<file path="src/rtl/cwt_coef_fetch.sv">
// -----------------------------------------------------------------------------
// cwt_coef_fetch
//
// Read-side sequencer for the CWT wavelet-coefficient ROMs. A start request
// for one scale drives the shared address into the real/imaginary ROMs (both
// with a 1-cycle registered read). The returned pairs are buffered in a small
// FIFO and streamed to the frequency-domain multiplier over valid/ready,
// tagged with the bin offset inside the scale and a last flag.
//
// Ports:
//   clk        - system clock, all logic on the rising edge
//   rst        - synchronous active-high reset, aborts any fetch
//   start      - request a scale fetch (only looked at while idle)
//   scale_sel  - scale index 0..NUM_SCALES-1
//   busy       - high from accepted start until the last beat is handed off
//   err        - 1-cycle pulse on a start with an out-of-range scale_sel
//   rom_addr   - registered address shared by both ROMs
//   rom_rd_re  - real ROM read data (valid one cycle after the address)
//   rom_rd_im  - imaginary ROM read data
//   out_valid  - coefficient pair available at the FIFO head
//   out_ready  - downstream accepts when high together with out_valid
//   out_re     - real coefficient, two's complement
//   out_im     - imaginary coefficient, two's complement
//   out_bin    - bin offset within the scale, 0..len-1
//   out_last   - high on the final bin of the scale
// -----------------------------------------------------------------------------
module cwt_coef_fetch #(
  parameter int FIFO_DEPTH = 4,
  parameter int NUM_SCALES = 15
) (
  input  logic        clk,
  input  logic        rst,
  input  logic        start,
  input  logic [3:0]  scale_sel,
  output logic        busy,
  output logic        err,
  output logic [7:0]  rom_addr,
  input  logic [15:0] rom_rd_re,
  input  logic [15:0] rom_rd_im,
  output logic        out_valid,
  input  logic        out_ready,
  output logic [15:0] out_re,
  output logic [15:0] out_im,
  output logic [3:0]  out_bin,
  output logic        out_last
);

  localparam int PTR_W = (FIFO_DEPTH > 1) ? $clog2(FIFO_DEPTH) : 1;
  localparam int CNT_W = $clog2(FIFO_DEPTH + 1);
  localparam logic [PTR_W-1:0] LAST_PTR = PTR_W'(FIFO_DEPTH - 1);
  localparam logic [4:0] NUM_SCALES_L = 5'(NUM_SCALES);

  typedef enum logic [1:0] {
    S_IDLE  = 2'd0,
    S_ISSUE = 2'd1,
    S_DRAIN = 2'd2
  } state_t;

  // Scale table: returns {base[7:0], len[3:0]} for a scale index.
  function automatic logic [11:0] scale_entry(input logic [3:0] idx);
    logic [11:0] v;
    case (idx)
      4'd0:    v = {8'd0,   4'd9};
      4'd1:    v = {8'd9,   4'd9};
      4'd2:    v = {8'd18,  4'd11};
      4'd3:    v = {8'd29,  4'd11};
      4'd4:    v = {8'd40,  4'd9};
      4'd5:    v = {8'd49,  4'd9};
      4'd6:    v = {8'd58,  4'd9};
      4'd7:    v = {8'd67,  4'd9};
      4'd8:    v = {8'd76,  4'd9};
      4'd9:    v = {8'd85,  4'd9};
      4'd10:   v = {8'd94,  4'd8};
      4'd11:   v = {8'd102, 4'd8};
      4'd12:   v = {8'd110, 4'd8};
      4'd13:   v = {8'd118, 4'd8};
      4'd14:   v = {8'd126, 4'd8};
      default: v = {8'd0,   4'd0};
    endcase
    return v;
  endfunction

  // Circular pointer advance for a FIFO_DEPTH-entry buffer.
  function automatic logic [PTR_W-1:0] ptr_next(input logic [PTR_W-1:0] p);
    logic [PTR_W-1:0] n;
    if (p == LAST_PTR) begin
      n = {PTR_W{1'b0}};
    end else begin
      n = p + {{(PTR_W-1){1'b0}}, 1'b1};
    end
    return n;
  endfunction

  // Control state
  state_t          r_state;
  state_t          w_next_state;
  logic [3:0]      r_len;
  logic [3:0]      r_issue_cnt;
  logic [7:0]      r_rom_addr;
  logic            r_err;

  // Read-pipeline tags: stage 1 = address on the bus, stage 2 = ROM sampled
  logic            r_p1_vld;
  logic [3:0]      r_p1_bin;
  logic            r_p1_last;
  logic            r_p2_vld;
  logic [3:0]      r_p2_bin;
  logic            r_p2_last;

  // Output FIFO
  logic [15:0]     r_fifo_re   [FIFO_DEPTH];
  logic [15:0]     r_fifo_im   [FIFO_DEPTH];
  logic [3:0]      r_fifo_bin  [FIFO_DEPTH];
  logic            r_fifo_last [FIFO_DEPTH];
  logic [PTR_W-1:0] r_wr_ptr;
  logic [PTR_W-1:0] r_rd_ptr;
  logic [CNT_W-1:0] r_count;

  // Combinational helpers
  logic [11:0]     w_sel_entry;
  logic [7:0]      w_sel_base;
  logic [3:0]      w_sel_len;
  logic            w_sel_ok;
  logic            w_start_ok;
  logic            w_start_bad;
  logic            w_pop;
  logic            w_push;
  logic [1:0]      w_inflight;
  logic            w_credit_ok;
  logic            w_drain_done;
  logic            w_issue;
  logic [3:0]      w_issue_bin;
  logic            w_issue_last;

  assign w_sel_entry = scale_entry(scale_sel);
  assign w_sel_base  = w_sel_entry[11:4];
  assign w_sel_len   = w_sel_entry[3:0];
  assign w_sel_ok    = ({1'b0, scale_sel} < NUM_SCALES_L);
  assign w_start_ok  = (r_state == S_IDLE) & start & w_sel_ok;
  assign w_start_bad = (r_state == S_IDLE) & start & ~w_sel_ok;

  assign w_pop      = out_valid & out_ready;
  assign w_push     = r_p2_vld;
  assign w_inflight = {1'b0, r_p1_vld} + {1'b0, r_p2_vld};

  // Credit rule: everything already buffered or still in the ROM pipeline must
  // fit in the FIFO, so a push can never find it full.
  assign w_credit_ok = (int'(r_count) + int'(w_inflight) - int'(w_pop)) < FIFO_DEPTH;

  // No push is possible once the pipeline is empty, so only the pop matters.
  assign w_drain_done = (w_inflight == 2'd0) &&
                        ((r_count == {CNT_W{1'b0}}) ||
                         ((r_count == {{(CNT_W-1){1'b0}}, 1'b1}) && w_pop));

  // FSM state register
  always_ff @(posedge clk) begin
    if (rst) begin
      r_state <= S_IDLE;
    end else begin
      r_state <= w_next_state;
    end
  end

  // FSM next-state logic
  always_comb begin
    w_next_state = r_state;
    case (r_state)
      S_IDLE: begin
        if (w_start_ok) begin
          w_next_state = S_ISSUE;
        end else begin
          w_next_state = S_IDLE;
        end
      end
      S_ISSUE: begin
        // Leave on the edge that issues the final address of the scale.
        if (w_issue && ((r_issue_cnt + 4'd1) == r_len)) begin
          w_next_state = S_DRAIN;
        end else begin
          w_next_state = S_ISSUE;
        end
      end
      S_DRAIN: begin
        if (w_drain_done) begin
          w_next_state = S_IDLE;
        end else begin
          w_next_state = S_DRAIN;
        end
      end
      default: w_next_state = S_IDLE;
    endcase
  end

  // FSM outputs: whether an address is issued this cycle and its bin tag
  always_comb begin
    w_issue      = 1'b0;
    w_issue_bin  = 4'd0;
    w_issue_last = 1'b0;
    case (r_state)
      S_IDLE: begin
        w_issue      = w_start_ok;
        w_issue_bin  = 4'd0;
        w_issue_last = (w_sel_len == 4'd1);
      end
      S_ISSUE: begin
        w_issue      = w_credit_ok;
        w_issue_bin  = r_issue_cnt;
        w_issue_last = (r_issue_cnt == (r_len - 4'd1));
      end
      S_DRAIN: begin
        w_issue      = 1'b0;
        w_issue_bin  = 4'd0;
        w_issue_last = 1'b0;
      end
      default: begin
        w_issue      = 1'b0;
        w_issue_bin  = 4'd0;
        w_issue_last = 1'b0;
      end
    endcase
  end

  // Address generator, error pulse and read-pipeline tag registers
  always_ff @(posedge clk) begin
    if (rst) begin
      r_rom_addr  <= 8'd0;
      r_len       <= 4'd0;
      r_issue_cnt <= 4'd0;
      r_err       <= 1'b0;
      r_p1_vld    <= 1'b0;
      r_p1_bin    <= 4'd0;
      r_p1_last   <= 1'b0;
      r_p2_vld    <= 1'b0;
      r_p2_bin    <= 4'd0;
      r_p2_last   <= 1'b0;
    end else begin
      r_err <= w_start_bad;
      if (w_issue) begin
        if (r_state == S_IDLE) begin
          r_rom_addr  <= w_sel_base;
          r_len       <= w_sel_len;
          r_issue_cnt <= 4'd1;
        end else begin
          r_rom_addr  <= r_rom_addr + 8'd1;
          r_issue_cnt <= r_issue_cnt + 4'd1;
        end
      end else begin
        // rom_addr keeps its last issued value, including after a scale ends.
        r_rom_addr  <= r_rom_addr;
        r_issue_cnt <= r_issue_cnt;
      end
      r_p1_vld  <= w_issue;
      r_p1_bin  <= w_issue_bin;
      r_p1_last <= w_issue_last;
      r_p2_vld  <= r_p1_vld;
      r_p2_bin  <= r_p1_bin;
      r_p2_last <= r_p1_last;
    end
  end

  // Output FIFO storage, pointers and occupancy
  always_ff @(posedge clk) begin
    if (rst) begin
      for (int i = 0; i < FIFO_DEPTH; i++) begin
        r_fifo_re[i]   <= 16'd0;
        r_fifo_im[i]   <= 16'd0;
        r_fifo_bin[i]  <= 4'd0;
        r_fifo_last[i] <= 1'b0;
      end
      r_wr_ptr <= {PTR_W{1'b0}};
      r_rd_ptr <= {PTR_W{1'b0}};
      r_count  <= {CNT_W{1'b0}};
    end else begin
      if (w_push) begin
        r_fifo_re[r_wr_ptr]   <= rom_rd_re;
        r_fifo_im[r_wr_ptr]   <= rom_rd_im;
        r_fifo_bin[r_wr_ptr]  <= r_p2_bin;
        r_fifo_last[r_wr_ptr] <= r_p2_last;
        r_wr_ptr              <= ptr_next(r_wr_ptr);
      end else begin
        r_wr_ptr <= r_wr_ptr;
      end
      if (w_pop) begin
        r_rd_ptr <= ptr_next(r_rd_ptr);
      end else begin
        r_rd_ptr <= r_rd_ptr;
      end
      case ({w_push, w_pop})
        2'b10:   r_count <= r_count + {{(CNT_W-1){1'b0}}, 1'b1};
        2'b01:   r_count <= r_count - {{(CNT_W-1){1'b0}}, 1'b1};
        default: r_count <= r_count;
      endcase
    end
  end

  assign busy      = (r_state != S_IDLE);
  assign err       = r_err;
  assign rom_addr  = r_rom_addr;
  assign out_valid = (r_count != {CNT_W{1'b0}});
  assign out_re    = r_fifo_re[r_rd_ptr];
  assign out_im    = r_fifo_im[r_rd_ptr];
  assign out_bin   = r_fifo_bin[r_rd_ptr];
  assign out_last  = r_fifo_last[r_rd_ptr];

endmodule
</file>
<file path="config.mk">
export PLATFORM = ihp-sg13g2
export DESIGN_NAME = cwt_coef_fetch
export DESIGN_NICKNAME = d
export VERILOG_FILES = /design/src/rtl/cwt_coef_fetch.sv
export SDC_FILE = /design/constraint.sdc
export NUM_CORES = 1
export LEC_CHECK = 0
export BUFFER_PORTS_ARGS = -buffer_cell sg13g2_buf_1
export CAP_MARGIN = 10
export CORE_MARGIN = 35
export CORE_UTILIZATION = 63
export DETAILED_ROUTE_END_ITERATION = 12
export HOLD_SLACK_MARGIN = 0.02
export PLACE_DENSITY = 0.89
export REMOVE_ABC_BUFFERS = 1
export SETUP_SLACK_MARGIN = 0.2
export SLEW_MARGIN = 40
export SYNTH_ARGS = -nofsm -noshare
export SYNTH_HDL_FRONTEND = slang
export SYNTH_SLANG_ARGS = --single-unit
</file>
<file path="constraint.sdc">
create_clock -name clk -period 3.4 [get_ports clk]
set_input_delay 0.68 -clock clk [delete_from_list [all_inputs] [get_ports clk]]
set_output_delay 0.68 -clock clk [all_outputs]
set_load 0.03 [all_outputs]
</file>
==> results.md, run 1 <==
Worst setup path:
- In this run the register-to-register setup slack is 1450 ps.
- The signal on the critical path passes through buf_1, buf_2, mux4_1, buf_1.
- Data on the critical path is required at its endpoint by around 2700 ps.
- In this design, the stage delay of the slowest critical-path cell is between 300 and 400 ps.
- The worst setup path is of the reg -> out kind.
- The worst setup path is launched from a flip-flop.
- The slowest stage of the critical path belongs to the cell sg13g2_dfrbpq_1.
- The worst register-to-register path has a depth of 8.
- The most repeated library cell on the critical path is sg13g2_buf_1.
- The worst setup path is captured at a primary output.
- Of all nets on the critical path, the largest fanout is 8.
- The worst register-to-register path begins at r_p2_vld.
- The reg-to-reg endpoint is r_fifo_im[0][4].
- The data arrival at the endpoint of the critical path is 1830 ps.

Clock tree:
- The cell sitting at the root of the clock tree is a sg13g2_buf_8.
- Once the clock tree was built, the setup fixing pass inserted 0 buffers.
- Hold repair after CTS inserted 0 buffers.
- After clock tree synthesis, the repair step resized 0 gates.
- The worst-skew pair later-pin latency is 370 ps.
- The maximum buffer depth of the clock tree is 3.
- The H-tree was split into 5 levels.
- Counting every sink on the clock net gives between 150 and 200.
- The number of buffers created by CTS is 49.
- The clock-pin slew of the registers on the worst-case setup and hold paths is 30 ps.
- TritonCTS built the clock tree.

Routing:
- The final route contains 7,573 vias.
- The number of optimization iterations in the first detailed-route pass is 5.
- The vias per cell is between 6 and 7.
- The count of nets left with antenna violations once routing finished came out at 0.
- After detailed routing, the number of remaining DRC violations is 0.
- The total length of routed wires is 36.0 mm.
- After detailed routing, the average wire length per cell comes to 30.0 µm.
- The iteration-0 DRC count of the detailed router is 611.

GRT:
- For this run, global-route usage on Metal2 was measured as 0.239.
- The total global routing track utilization is 0.0896.
- The highest-utilization routing layer at the global route stage is Metal2.
- The Metal4 layer usage reported by global route is 0.00784.
- The remaining global-route overflow is 0.
- The global-route wire length before repair is 54.7 mm.
- The number of antenna violations at the first check in global routing is 0.
- The pin count of the biggest net entering global routing is 17.
- The global routing usage on Metal3 is 0.124.
- The number of global-route vias before repair came to 7,541.

Cells and area:
- The final core utilization is 0.792.
- The area overhead of the layout relative to synthesis is 21.7%.
- The count of filler cells inserted in the layout is 838.
- Registers take 9160 µm².
- The area of the multi-input gates is slightly below 6000 µm².
- In the layout the commonest cells are sg13g2_dfrbpq_1, sg13g2_tiehi, sg13g2_buf_1.
- In the final layout, the share of cells above drive strength 1 is 0.0450.
- The number of nets in the layout is 1,237.
- The number of antenna diodes is 0.
- The post-route non-filler standard cell count is ~1.2k.

Die:
- Tap insertion was completed with 0 tapcells.
- The core box area is 24,800 µm².
- The floorplan step defined a die boundary enclosing 52,900 µm².
- For this configuration, the core starts out at a cell density of 0.651.
- From left edge to right edge, the die measures 230 µm.
- The floorplan step set the die height to 230 µm.
- The initialized floorplan defines just over 40 standard-cell rows.
- In this run the count of I/O pins placed on the die edge is a little under 90.

STA:
- The max-fanout violation count is 1.
- The shortest period the worst path allows is between 2000 and 3000 ps.
- Setup repair after global routing left no endpoint under its margin.
- Based on the critical path, the design can be clocked at up to 399 MHz.
- The hold violation count in the final report is 0.
- The worst hold slack is 260 ps.
- In the finished design, the share of the clock period the worst path needs comes to 0.737.
- The final setup skew is 6.70 ps.
- The worst setup margin is 895 ps.
- The number of pins exceeding their max-slew limit in the final report is 0.
- Summed over all failing endpoints, the final setup total negative slack is 0 ps.
- In this run the tightest slew margin relative to its limit is 0.790.
- Setup violations remaining at the end of the flow were counted as 0.
- The measured slew at the worst slew-check pin is 526 ps.

Hold path:
- The tightest min-delay check is of the reg -> reg type.
- Counting instances, the worst hold path has a depth of 1.
- The beginning of the worst hold path is r_p1_bin[1].
- The worst hold path terminates at r_p2_bin[1].

Job:
- Across the run, the number of max-cap violations was 0.

Yosys:
- The share of the Yosys chip area taken by registers is 0.568.
- The prevailing post-synth register cell is sg13g2_dfrbpq_1.
- The cell area after technology mapping is 16,100 µm².
- The number of different library cells used by synthesis comes to 31.
- The top cell type by total area after synthesis is sg13g2_dfrbpq_1.
- The share of synthesized area in the top cell type comes to 0.568.
- The count of synthesis-stage warnings from yosys is 1.
- Synthesis produced 862 cells.
- Sorting the synthesized cells by area gives the leading types as sg13g2_dfrbpq_1, sg13g2_mux4_1, sg13g2_a22oi_1.
- Counting flops and latches in the post-synthesis netlist gives 187.
- The mean instance size in the synthesized netlist is 18.7 µm².

Placed design:
- The count of buffers from port buffering is 87.
- In this run, placement finished with an instance count of 1,146.
- Once detailed placement completed, the half-perimeter wirelength came to 24.0 mm.
- The worst slack at placement is 1080 ps.
- The final RePlAce weighted congestion is 0.530.

Power:
- In this run the static leakage power is 468 nW.
- For this design the ratio of total power to cell area is 287 nW/µm².
- VDD sags by at most approximately 2.7 mV.

Outcome:
- The flow ran to the end, but the final reports show violations.
- The checks that failed: max-fanout violations.
-- critical path: cells and delay by family, from the launching register on --
kind / cells / cell delay [ps]
multiplexers: 1 / 280
flip-flops: 1 / 370
buffers and inverters: 3 / 800
-- sequential cells by signal, summed over array words and instances, names as in the netlist, 4 cells and up, named ones only --
name	count
r_p1_bin	4
r_p2_bin	4
r_fifo_bin	16
r_fifo_last	4
r_fifo_re	64
rom_addr	8
r_fifo_im	64
r_issue_cnt	4
-- worst max-delay path by stage --
stage,to,slack (ps)
after global routing,out_im[0],810
after CTS,out_im[0],870
after detailed placement,r_fifo_im[1][4],1080
final,out_im[0],890
after global placement,r_fifo_im[1][5],1250
after floorplan,r_fifo_bin[2][0],50
-- power breakdown --
group / total (mW) / internal, mW / switching, mW
Combinational: 0.433 / 0.200 / 0.233
Sequential: 3.09 / 3.05 / 0.0348
Clock: 2.11 / 1.40 / 0.705
Total: 5.62 / 4.65 / 0.973
-- synth_stat cells, types with 2 or more instances --
library cell / number
sg13g2_buf_1: 55
sg13g2_nand2_1: 90
sg13g2_or2_1: 2
sg13g2_a21oi_1: 21
sg13g2_nor2b_1: 11
sg13g2_nor2_1: 30
sg13g2_xor2_1: 3
sg13g2_a21o_1: 8
sg13g2_nor4_1: 4
sg13g2_buf_2: 8
sg13g2_buf_8: 5
sg13g2_dfrbpq_1: 187
sg13g2_and3_1: 2
sg13g2_inv_1: 88
sg13g2_o21ai_1: 89
sg13g2_a221oi_1: 8
sg13g2_and2_1: 6
sg13g2_nand4_1: 3
sg13g2_nor3_1: 15
sg13g2_mux4_1: 37
sg13g2_a21oi_2: 2
sg13g2_nand3_1: 12
sg13g2_a22oi_1: 76
sg13g2_nand2b_1: 86
sg13g2_xnor2_1: 8
-- routing by layer --
layer	wire length (µm)	share of wire	vias up
Metal4	2260	0.063	9
Metal5	37	0.0010	-
Metal3	14200	0.39	359
Metal2	19500	0.54	3582
Metal1	-	-	3623
-- cell families (layout without fill, tap and decap cells) --
family,Yosys count,after routing,share of synthesized area
compound gates,204,204,0.128
xor+xnor,11,11,0.00991
flops,187,187,0.568
simple gates,264,264,0.137
other cells,1,187,0.000450
mux,38,38,0.0886
buf+inv,157,309,0.0672
-- area by class of cell --
type | instances | share of cell area
flip-flops and latches | 187 | 0.467
multi-input cells | 517 | 0.299
clock buffers | 49 | 0.0767
tie cells | 187 | 0.0692
repair buffers | 167 | 0.0620
inverters | 88 | 0.0244
clock inverters | 5 | 0.00139
-- through the flow --
stage / power [mW] / area, µm²
global placement: 3.52 / 18100
CTS: 5.62 / 19600
global route: 5.76 / 19600
floorplan: 3.42 / 16900
finish: 5.62 / 19600
detailed placement: 3.53 / 18100
Note: power is estimated with default switching activity, not from simulation.
==> run 2: changes to the inputs <==
ABC_AREA = 1   (was unset)
CORE_UTILIZATION = 59   (was 63)
PLACE_DENSITY = 0.84   (was 0.89)
clock period = 2.5 ns   (was 3.4 ns; I/O delays follow)
==> results.md, run 2 <==
Cells and area:
- The fraction of final layout cells sized beyond drive strength 1 is 0.0707 (+0.0257).
- The post-route standard cell area excluding fillers is 20,100 µm² (+2.4%).
- The largest registers in the layout are r_fifo_im (64), r_fifo_re (64), r_fifo_bin (16).
- The library cell used most frequently in the layout, excluding fill and tap cells, is sg13g2_nand2_1.
- The number of nets in the layout is 1,423 (+15%).
- In the layout the commonest cells are sg13g2_nand2_1, sg13g2_dfrbpq_1, sg13g2_tiehi.
- The count of filler cells inserted in the layout is 1,151 (+37%).
- The number of antenna diodes is 0 (unchanged).
- From synthesis to final layout, the design area changed by 21.0%.

Routing:
- The number of optimization iterations in the first detailed-route pass is 4 (-1).
- The remaining number of nets flagged by the antenna check after routing came to 0 (unchanged).
- The count of vias placed by the detailed router came to 7,636 (+0.83%).
- The sum of routed wire segments on Metal2 came to 17.2 mm (-12%).
- The vias per cell is 5.51 (-13%).
- The detailed-route DRC error count came to 0 (unchanged).
- The final routed wire length divided by cell count came to 23.7 µm (-21%).
- The iteration-0 DRC count of the detailed router is 423 (-31%).
- The Metal4 layer wire length in the routed design is 1.35 mm (-40%).
- The total length of routed wires was 32.9 mm (-8.7%).
- The length of routed Metal3 wiring is 14.4 mm (+1.0%).

Die:
- The die width came to 238 µm (+3.4%).
- The die area was 56,500 µm² (+6.9%).
- The effective utilization at floorplan is 0.610 (-0.0411).
- The die span in y is 238 µm (+3.4%).
- The number of tap cells added at floorplan came to 0 (unchanged).
- The site row count is 43 (+4.9%).
- The core box area was 27,200 µm² (+9.9%).
- The number of ports placed on the die boundary is 88 (unchanged).

GRT:
- The number of global-route vias before repair came to 7,749 (+2.8%).
- The number of antenna violations at the first check in global routing is 0 (unchanged).
- The global-route wire length before repair is 51.9 mm (-5.1%).
- The remaining global-route overflow is 0 (unchanged).
- The total global routing track utilization was 0.0761 (-0.0135).
- The pin count of the biggest net entering global routing is 17 (unchanged).

Worst setup path:
- STA classifies the critical path endpoint as a primary output.
- The data arrival at the endpoint of the critical path came to 1650 ps (-180 ps).
- The worst register-to-register path begins at r_p2_vld.
- The category of the most critical setup path is reg -> out.
- The endpoint identified for the worst register-to-register timing path is r_fifo_re[0][9].
- The biggest fanout along the worst timing path is 8 (unchanged).
- The endpoint required time on the critical path was 2000 ps (-720 ps).
- The number of cells traversed by the worst register-to-register path was 9 (+1).
- The worst setup path is launched from a flip-flop.
- The minimum setup slack among reg-to-reg paths is 940 ps (-510 ps).

Yosys:
- The synthesized netlist cell count is 1,039 (+21%).
- The cell area after technology mapping is 16,600 µm² (+3.0%).
- Sorting the synthesized cells by area gives the leading types as sg13g2_dfrbpq_1, sg13g2_nand2_1, sg13g2_o21ai_1.
- The fraction of synthesized cell area taken by the top area cell type was 0.552 (-0.0164).
- sg13g2_dfrbpq_1 takes more of the synthesized area than any other cell.
- The number of unique standard cell types used by synthesis is 31 (unchanged).
- The mean instance size in the synthesized netlist is 16.0 µm² (-15%).
- The number of synthesized register bits is 187 (unchanged).
- The prevailing post-synth register cell is sg13g2_dfrbpq_1.
- The most common cell in the synthesized netlist is sg13g2_nand2_1.
- Counting instances in the post-synthesis netlist gives the leading cell types as sg13g2_nand2_1, sg13g2_dfrbpq_1, sg13g2_o21ai_1.
- The part of the Yosys area used for sequential elements was 0.552 (-0.0164).
- The count of synthesis-stage warnings from yosys is 1 (unchanged).

Job:
- The number of max-capacitance violations reported came to 0 (unchanged).

Clock tree:
- The number of sinks driven by the clock tree came to 187 (unchanged).
- The worst-skew pair later-pin latency is 380 ps (about the same).
- TritonCTS built the clock tree.
- The number of buffers created by CTS was 49 (unchanged).
- The number of H-tree branching levels is 5 (unchanged).
- The maximum buffer depth of the clock tree is 3 (unchanged).
- The clock-pin slew of the registers on the worst-case setup and hold paths is 30 ps (about the same).
- The tree is rooted in a sg13g2_buf_8.

STA:
- Timing would allow up to approximately 470 MHz.
- The relative slew slack is 0.820 (+0.0300).
- The shortest period the worst path allows is 2150 ps.
- The setup violation total in the final timing report is 0 (unchanged).
- Setup repair after global routing left no endpoint under its margin.
- The hold violation count in the final report was 0 (unchanged).
- The final sum of negative setup slack was 0 ps (unchanged).
- The final setup skew is 7.67 ps (+0.974 ps).
- The number of pins exceeding their max-slew limit in the final report is 0 (unchanged).
- The measured slew at the worst slew-check pin is 451 ps (-75.3 ps).
- In the finished design, the share of the clock period the worst path needs comes to 0.860.
- The max-fanout violation count is 1 (unchanged).

Power:
- The leakage power figure is 575 nW (+23%).
- The worst IR drop on VDD is 9.05 mV (+240%).
- The power per standard cell area is 407 nW/µm² (+42%).

Hold path:
- The class of the tightest hold or removal check is reg -> reg.
- The worst hold path begins at r_p1_last.
- The end point of the worst hold path is r_p2_last.
- The worst hold path cell count is 1 (unchanged).

Placed design:
- The final RePlAce weighted congestion is 0.522 (-1.5%).
- The detailed-placement wirelength estimate is 25.0 mm (+4.3%).
- The post-place instance area came to 18,500 µm² (+2.6%).
- The count of buffers from port buffering is 87 (unchanged).

Outcome:
- The final reports fail on max-fanout violations.
- The flow ran to the end, but the final reports show violations.
==> run 2: per-layer routing <==
layer   vias to the layer above  GRT usage  part of all wire
Metal2                     3373      0.191              0.52
Metal4                        0          0             0.041
Metal1                     4034          -                 -
Metal3                      229      0.121              0.44
Metal5                        -          0                 0
==> run 2: stage by stage <==
step | setup WS [ps] | total power, mW | util | cells | hold slack, ps
after floorplan | -356 | 4.99 | - | 1160 | 243
after global placement | 740 | 5.32 | 0.681 | 1332 | 249
after detailed placement | 684 | 5.35 | 0.681 | 1332 | 250
after CTS | 284 | 8.19 | 0.737 | 1386 | 259
after global routing | 217 | 8.45 | 0.737 | 1386 | 267
final | 350 | 8.18 | 0.737 | 1386 | 258
==> run 2: worst max-delay path by stage <==
stage	start	to	slack, ps	cells past startpoint
final	flip-flop	out_re[9]	350	7
after global routing	flip-flop	out_re[9]	220	7
after CTS	flip-flop	out_re[9]	280	7
after detailed placement	rst	r_fifo_im[0][12]	680	9
after global placement	rst	r_fifo_re[0][9]	740	9
after floorplan	rst	r_fifo_bin[0][0]	-360	5
==> run 2: critical path, cell delays in order (launching register included) <==
cell and delay, ps:
sg13g2_dfrbpq_1 230, sg13g2_buf_1 190, sg13g2_buf_1 180, sg13g2_buf_1 170
sg13g2_buf_2 150, sg13g2_a21oi_1 80, sg13g2_a22oi_1 100, sg13g2_buf_1 180
==> run 2: final cells by class <==
cell class	instances	area [µm²]	share of cell area
clock buffer	49	1500	0.0749
tie	187	1360	0.0676
timing repair buffer	172	1250	0.0623
multi-input combinational	677	6170	0.307
inverter	109	606	0.0302
sequential	187	9160	0.456
clock inverter	5	27.2	0.00136
==> run 2: logic make-up after synthesis <==
group | Yosys count | synth area share
DFF | 187 | 0.552
xor gates and xnor gates | 7 | 0.00612
and+or+nand+nor | 376 | 0.180
buffers and inverters | 174 | 0.0759
AOI/OAI and AO/OA | 257 | 0.146
muxes | 37 | 0.0404
other | 1 | 0.000437
==> run 2: timing repair <==
action | in CTS | in global routing
endpoints found under the setup margin | 0 | 5
setup buffers | 0 | 0
hold buffers | 0 | 0
gates resized for setup | 0 | 2
==> run 2: power breakdown <==
group	switching [mW]	total (mW)	internal (mW)
logic	0.748	1.05	0.302
clock network	0.942	2.85	1.90
registers	0.0703	4.28	4.21
total	1.76	8.18	6.42
==> run 3: changes to the inputs <==
clock period = 2.1 ns   (was 2.5 ns; I/O delays follow)
==> results.md, run 3 (same netlist as run 2, synthesis figures left out) <==
Outcome:
- The run finished, with violations left.
- The checks that failed: max-fanout violations.

Worst setup path:
- The biggest fanout along the worst timing path is 8 (unchanged).
- The minimum setup slack among reg-to-reg paths is 520 ps (-420 ps).
- The launch instance of the worst register-to-register path is r_p2_vld.
- The element type at the critical path start is a flip-flop.
- The number of cells traversed by the worst register-to-register path is 7 (-2).
- The category of the most critical setup path is reg -> out.
- STA classifies the critical path endpoint as a primary output.
- The endpoint required time on the critical path is 1680 ps (-320 ps).
- The reg-to-reg endpoint is r_fifo_re[1][13].
- The data arrival at the endpoint of the critical path is 1390 ps (-260 ps).

STA:
- Setup repair after global routing left no endpoint under its margin.
- The relative slew slack is 0.754 (-0.0661).
- The shortest period the worst path allows is between 1500 and 2000 ps.
- Dividing the final minimum period by the clock period gives 0.863.
- The setup violation total in the final timing report was 0 (unchanged).
- The max-fanout violation count came to 1 (unchanged).
- The number of pins exceeding their max-slew limit in the final report is 0 (unchanged).
- Timing would allow up to 551 MHz.
- The final setup skew came to 9.37 ps (+1.70 ps).
- The worst setup margin came to 287 ps (-63.3 ps).
- The measured slew at the worst slew-check pin came to 616 ps (+166 ps).
- The hold violation count in the final report is 0 (unchanged).

Die:
- The site row count is 43 (unchanged).
- The number of ports placed on the die boundary is 88 (unchanged).
- The number of tap cells added at floorplan was 0 (unchanged).
- The effective utilization at floorplan came to 0.610 (unchanged).
- The die width was 238 µm (unchanged).
- The die area is 56,500 µm² (unchanged).
- The die span in y is 238 µm (unchanged).
- The core box area is 27,200 µm² (unchanged).

Clock tree:
- The number of sinks driven by the clock tree came to 187 (unchanged).
- The TritonCTS clock tree is built.
- The maximum buffer depth of the clock tree is 3 (unchanged).
- The number of buffers created by CTS came to 49 (unchanged).
- The number of H-tree branching levels came to 5 (unchanged).
- The worst-skew pair later-pin latency came to 370 ps (about the same).
- The clock-pin slew of the registers on the worst-case setup and hold paths came to 30 ps (about the same).
- The root buffer cell chosen for the clock tree is sg13g2_buf_8.

Routing:
- The number of optimization iterations in the first detailed-route pass came to 5 (+1).
- The sum of routed wire segments on Metal2 came to 17.6 mm (+2.6%).
- The total length of routed wires came to 34.2 mm (+4.0%).
- The count of vias placed by the detailed router was 7,887 (+3.3%).
- The Metal4 layer wire length in the routed design came to 1.73 mm (+28%).
- The iteration-0 DRC count of the detailed router is 400 (-5.4%).
- The detailed-route DRC error count is 0 (unchanged).
- The remaining number of nets flagged by the antenna check after routing is 0 (unchanged).
- The final routed wire length divided by cell count is 24.6 µm (+3.7%).
- The length of routed Metal3 wiring came to 14.8 mm (+2.8%).
- The vias per cell came to 5.67 (+3.0%).

Cells and area:
- From synthesis to final layout, the design area changed by 21.9%.
- The number of nets in the layout came to 1,427 (+0.28%).
- The top cell types in the final layout, fill and taps aside, are sg13g2_nand2_1, sg13g2_tiehi, sg13g2_dfrbpq_1.
- The fraction of final layout cells sized beyond drive strength 1 is 0.106 (+0.0350).
- The largest registers in the layout are r_fifo_im (64), r_fifo_re (64), r_fifo_bin (16).
- Leaving out fill and tap cells, the most frequent cell in the layout is sg13g2_nand2_1.
- The final core utilization is 0.743 (+0.00580).
- The post-route non-filler standard cell count came to 1,390 (+0.29%).
- The number of antenna diodes is 0 (unchanged).

Placed design:
- The worst slack at placement is 252 ps (-432 ps).
- The count of buffers from port buffering is 87 (unchanged).
- The number of placed cells counting well taps is 1,336 (+0.30%).
- The final RePlAce weighted congestion is 0.519 (-0.44%).
- The detailed-placement wirelength estimate is 24.9 mm (-0.61%).

Hold path:
- The worst hold path cell count is 3 (+2).
- The end point of the worst hold path is r_fifo_im[2][12].
- The tightest min-delay check is of the in -> reg type.
- The beginning of the worst hold path is rom_rd_im[12].

GRT:
- The remaining global-route overflow is 0 (unchanged).
- The number of antenna violations at the first check in global routing is 0 (unchanged).
- The total global routing track utilization came to 0.0789 (+0.00272).
- The global-route wire length before repair came to 53.4 mm (+3.0%).
- The pin count of the biggest net entering global routing was 17 (unchanged).
- The number of global-route vias before repair is 7,959 (+2.7%).

Job:
- The number of max-capacitance violations reported was 0 (unchanged).

Power:
- The power per standard cell area is 484 nW/µm² (+19%).
- The worst IR drop on VDD is 7.52 mV (-17%).
- The leakage power figure is 575 nW (about the same).
==> run 3: cell count changes in the layout (fill, tap and decap cells not counted) <==
cell,delta
sg13g2_buf_2,+43
sg13g2_buf_4,+2
sg13g2_dfrbpq_1,-2
sg13g2_buf_8,+2
sg13g2_dfrbpq_2,+2
sg13g2_buf_1,-43
==> run 3: cell type report <==
class	count	area (µm²)
Tie cell	187	1360
Timing Repair Buffer	176	1410
Fill cell	1126	6990
Sequential cell	187	9160
Clock inverter	5	27.2
Clock buffer	49	1500
Inverter	109	606
Multi-Input combinational cell	677	6170
==> run 3: worst max-delay path: stages (launching register included) <==
cell and delay [ps]:
sg13g2_dfrbpq_2 230, sg13g2_buf_2 150, sg13g2_buf_1 160, sg13g2_buf_2 160, sg13g2_a21oi_1 60, sg13g2_a22oi_1 120, sg13g2_buf_2 150
==> run 3: repair_timing <==
item	in CTS	in global routing
setup endpoints to repair	34	37
cloned	0	0
setup buffers	0	0
hold buffers	0	0
pin swaps	0	0
gates resized for setup	21	20
==> run 3: routing by layer <==
metal,track usage,up-vias,part of all wire
Metal1,-,4052,-
Metal5,0,-,0.0023
Metal4,0.00209,10,0.051
Metal3,0.123,303,0.43
Metal2,0.198,3522,0.52
==> run 3: worst max-delay path by stage <==
stage / from / endpoint / slack, ps
2_1_floorplan: rst / r_fifo_bin[0][0] / -680
3_3_place_gp: rst / r_fifo_re[1][14] / 430
3_5_place_dp: rst / r_fifo_re[1][13] / 250
4_1_cts: flip-flop / out_re[1] / 170
5_1_grt: flip-flop / out_bin[3] / 200
6_report: flip-flop / out_re[0] / 290
==> run 3: where the power goes <==
| part | internal (mW) | switching [mW] | total [mW] |
|---|---|---|---|
| clock network | 2.27 | 1.11 | 3.38 |
| logic | 0.410 | 0.902 | 1.31 |
| registers | 5.02 | 0.0868 | 5.11 |
==> run 3: stage by stage <==
step	power, mW	setup TNS [ps]	hold slack (ps)	cell area [µm²]
after floorplan	5.95	-44100	243	17300
after global placement	6.35	0	249	18600
after detailed placement	6.39	0	250	18600
after CTS	9.78	0	221	20200
after global routing	10.1	0	230	20200
final	9.80	0	252	20200
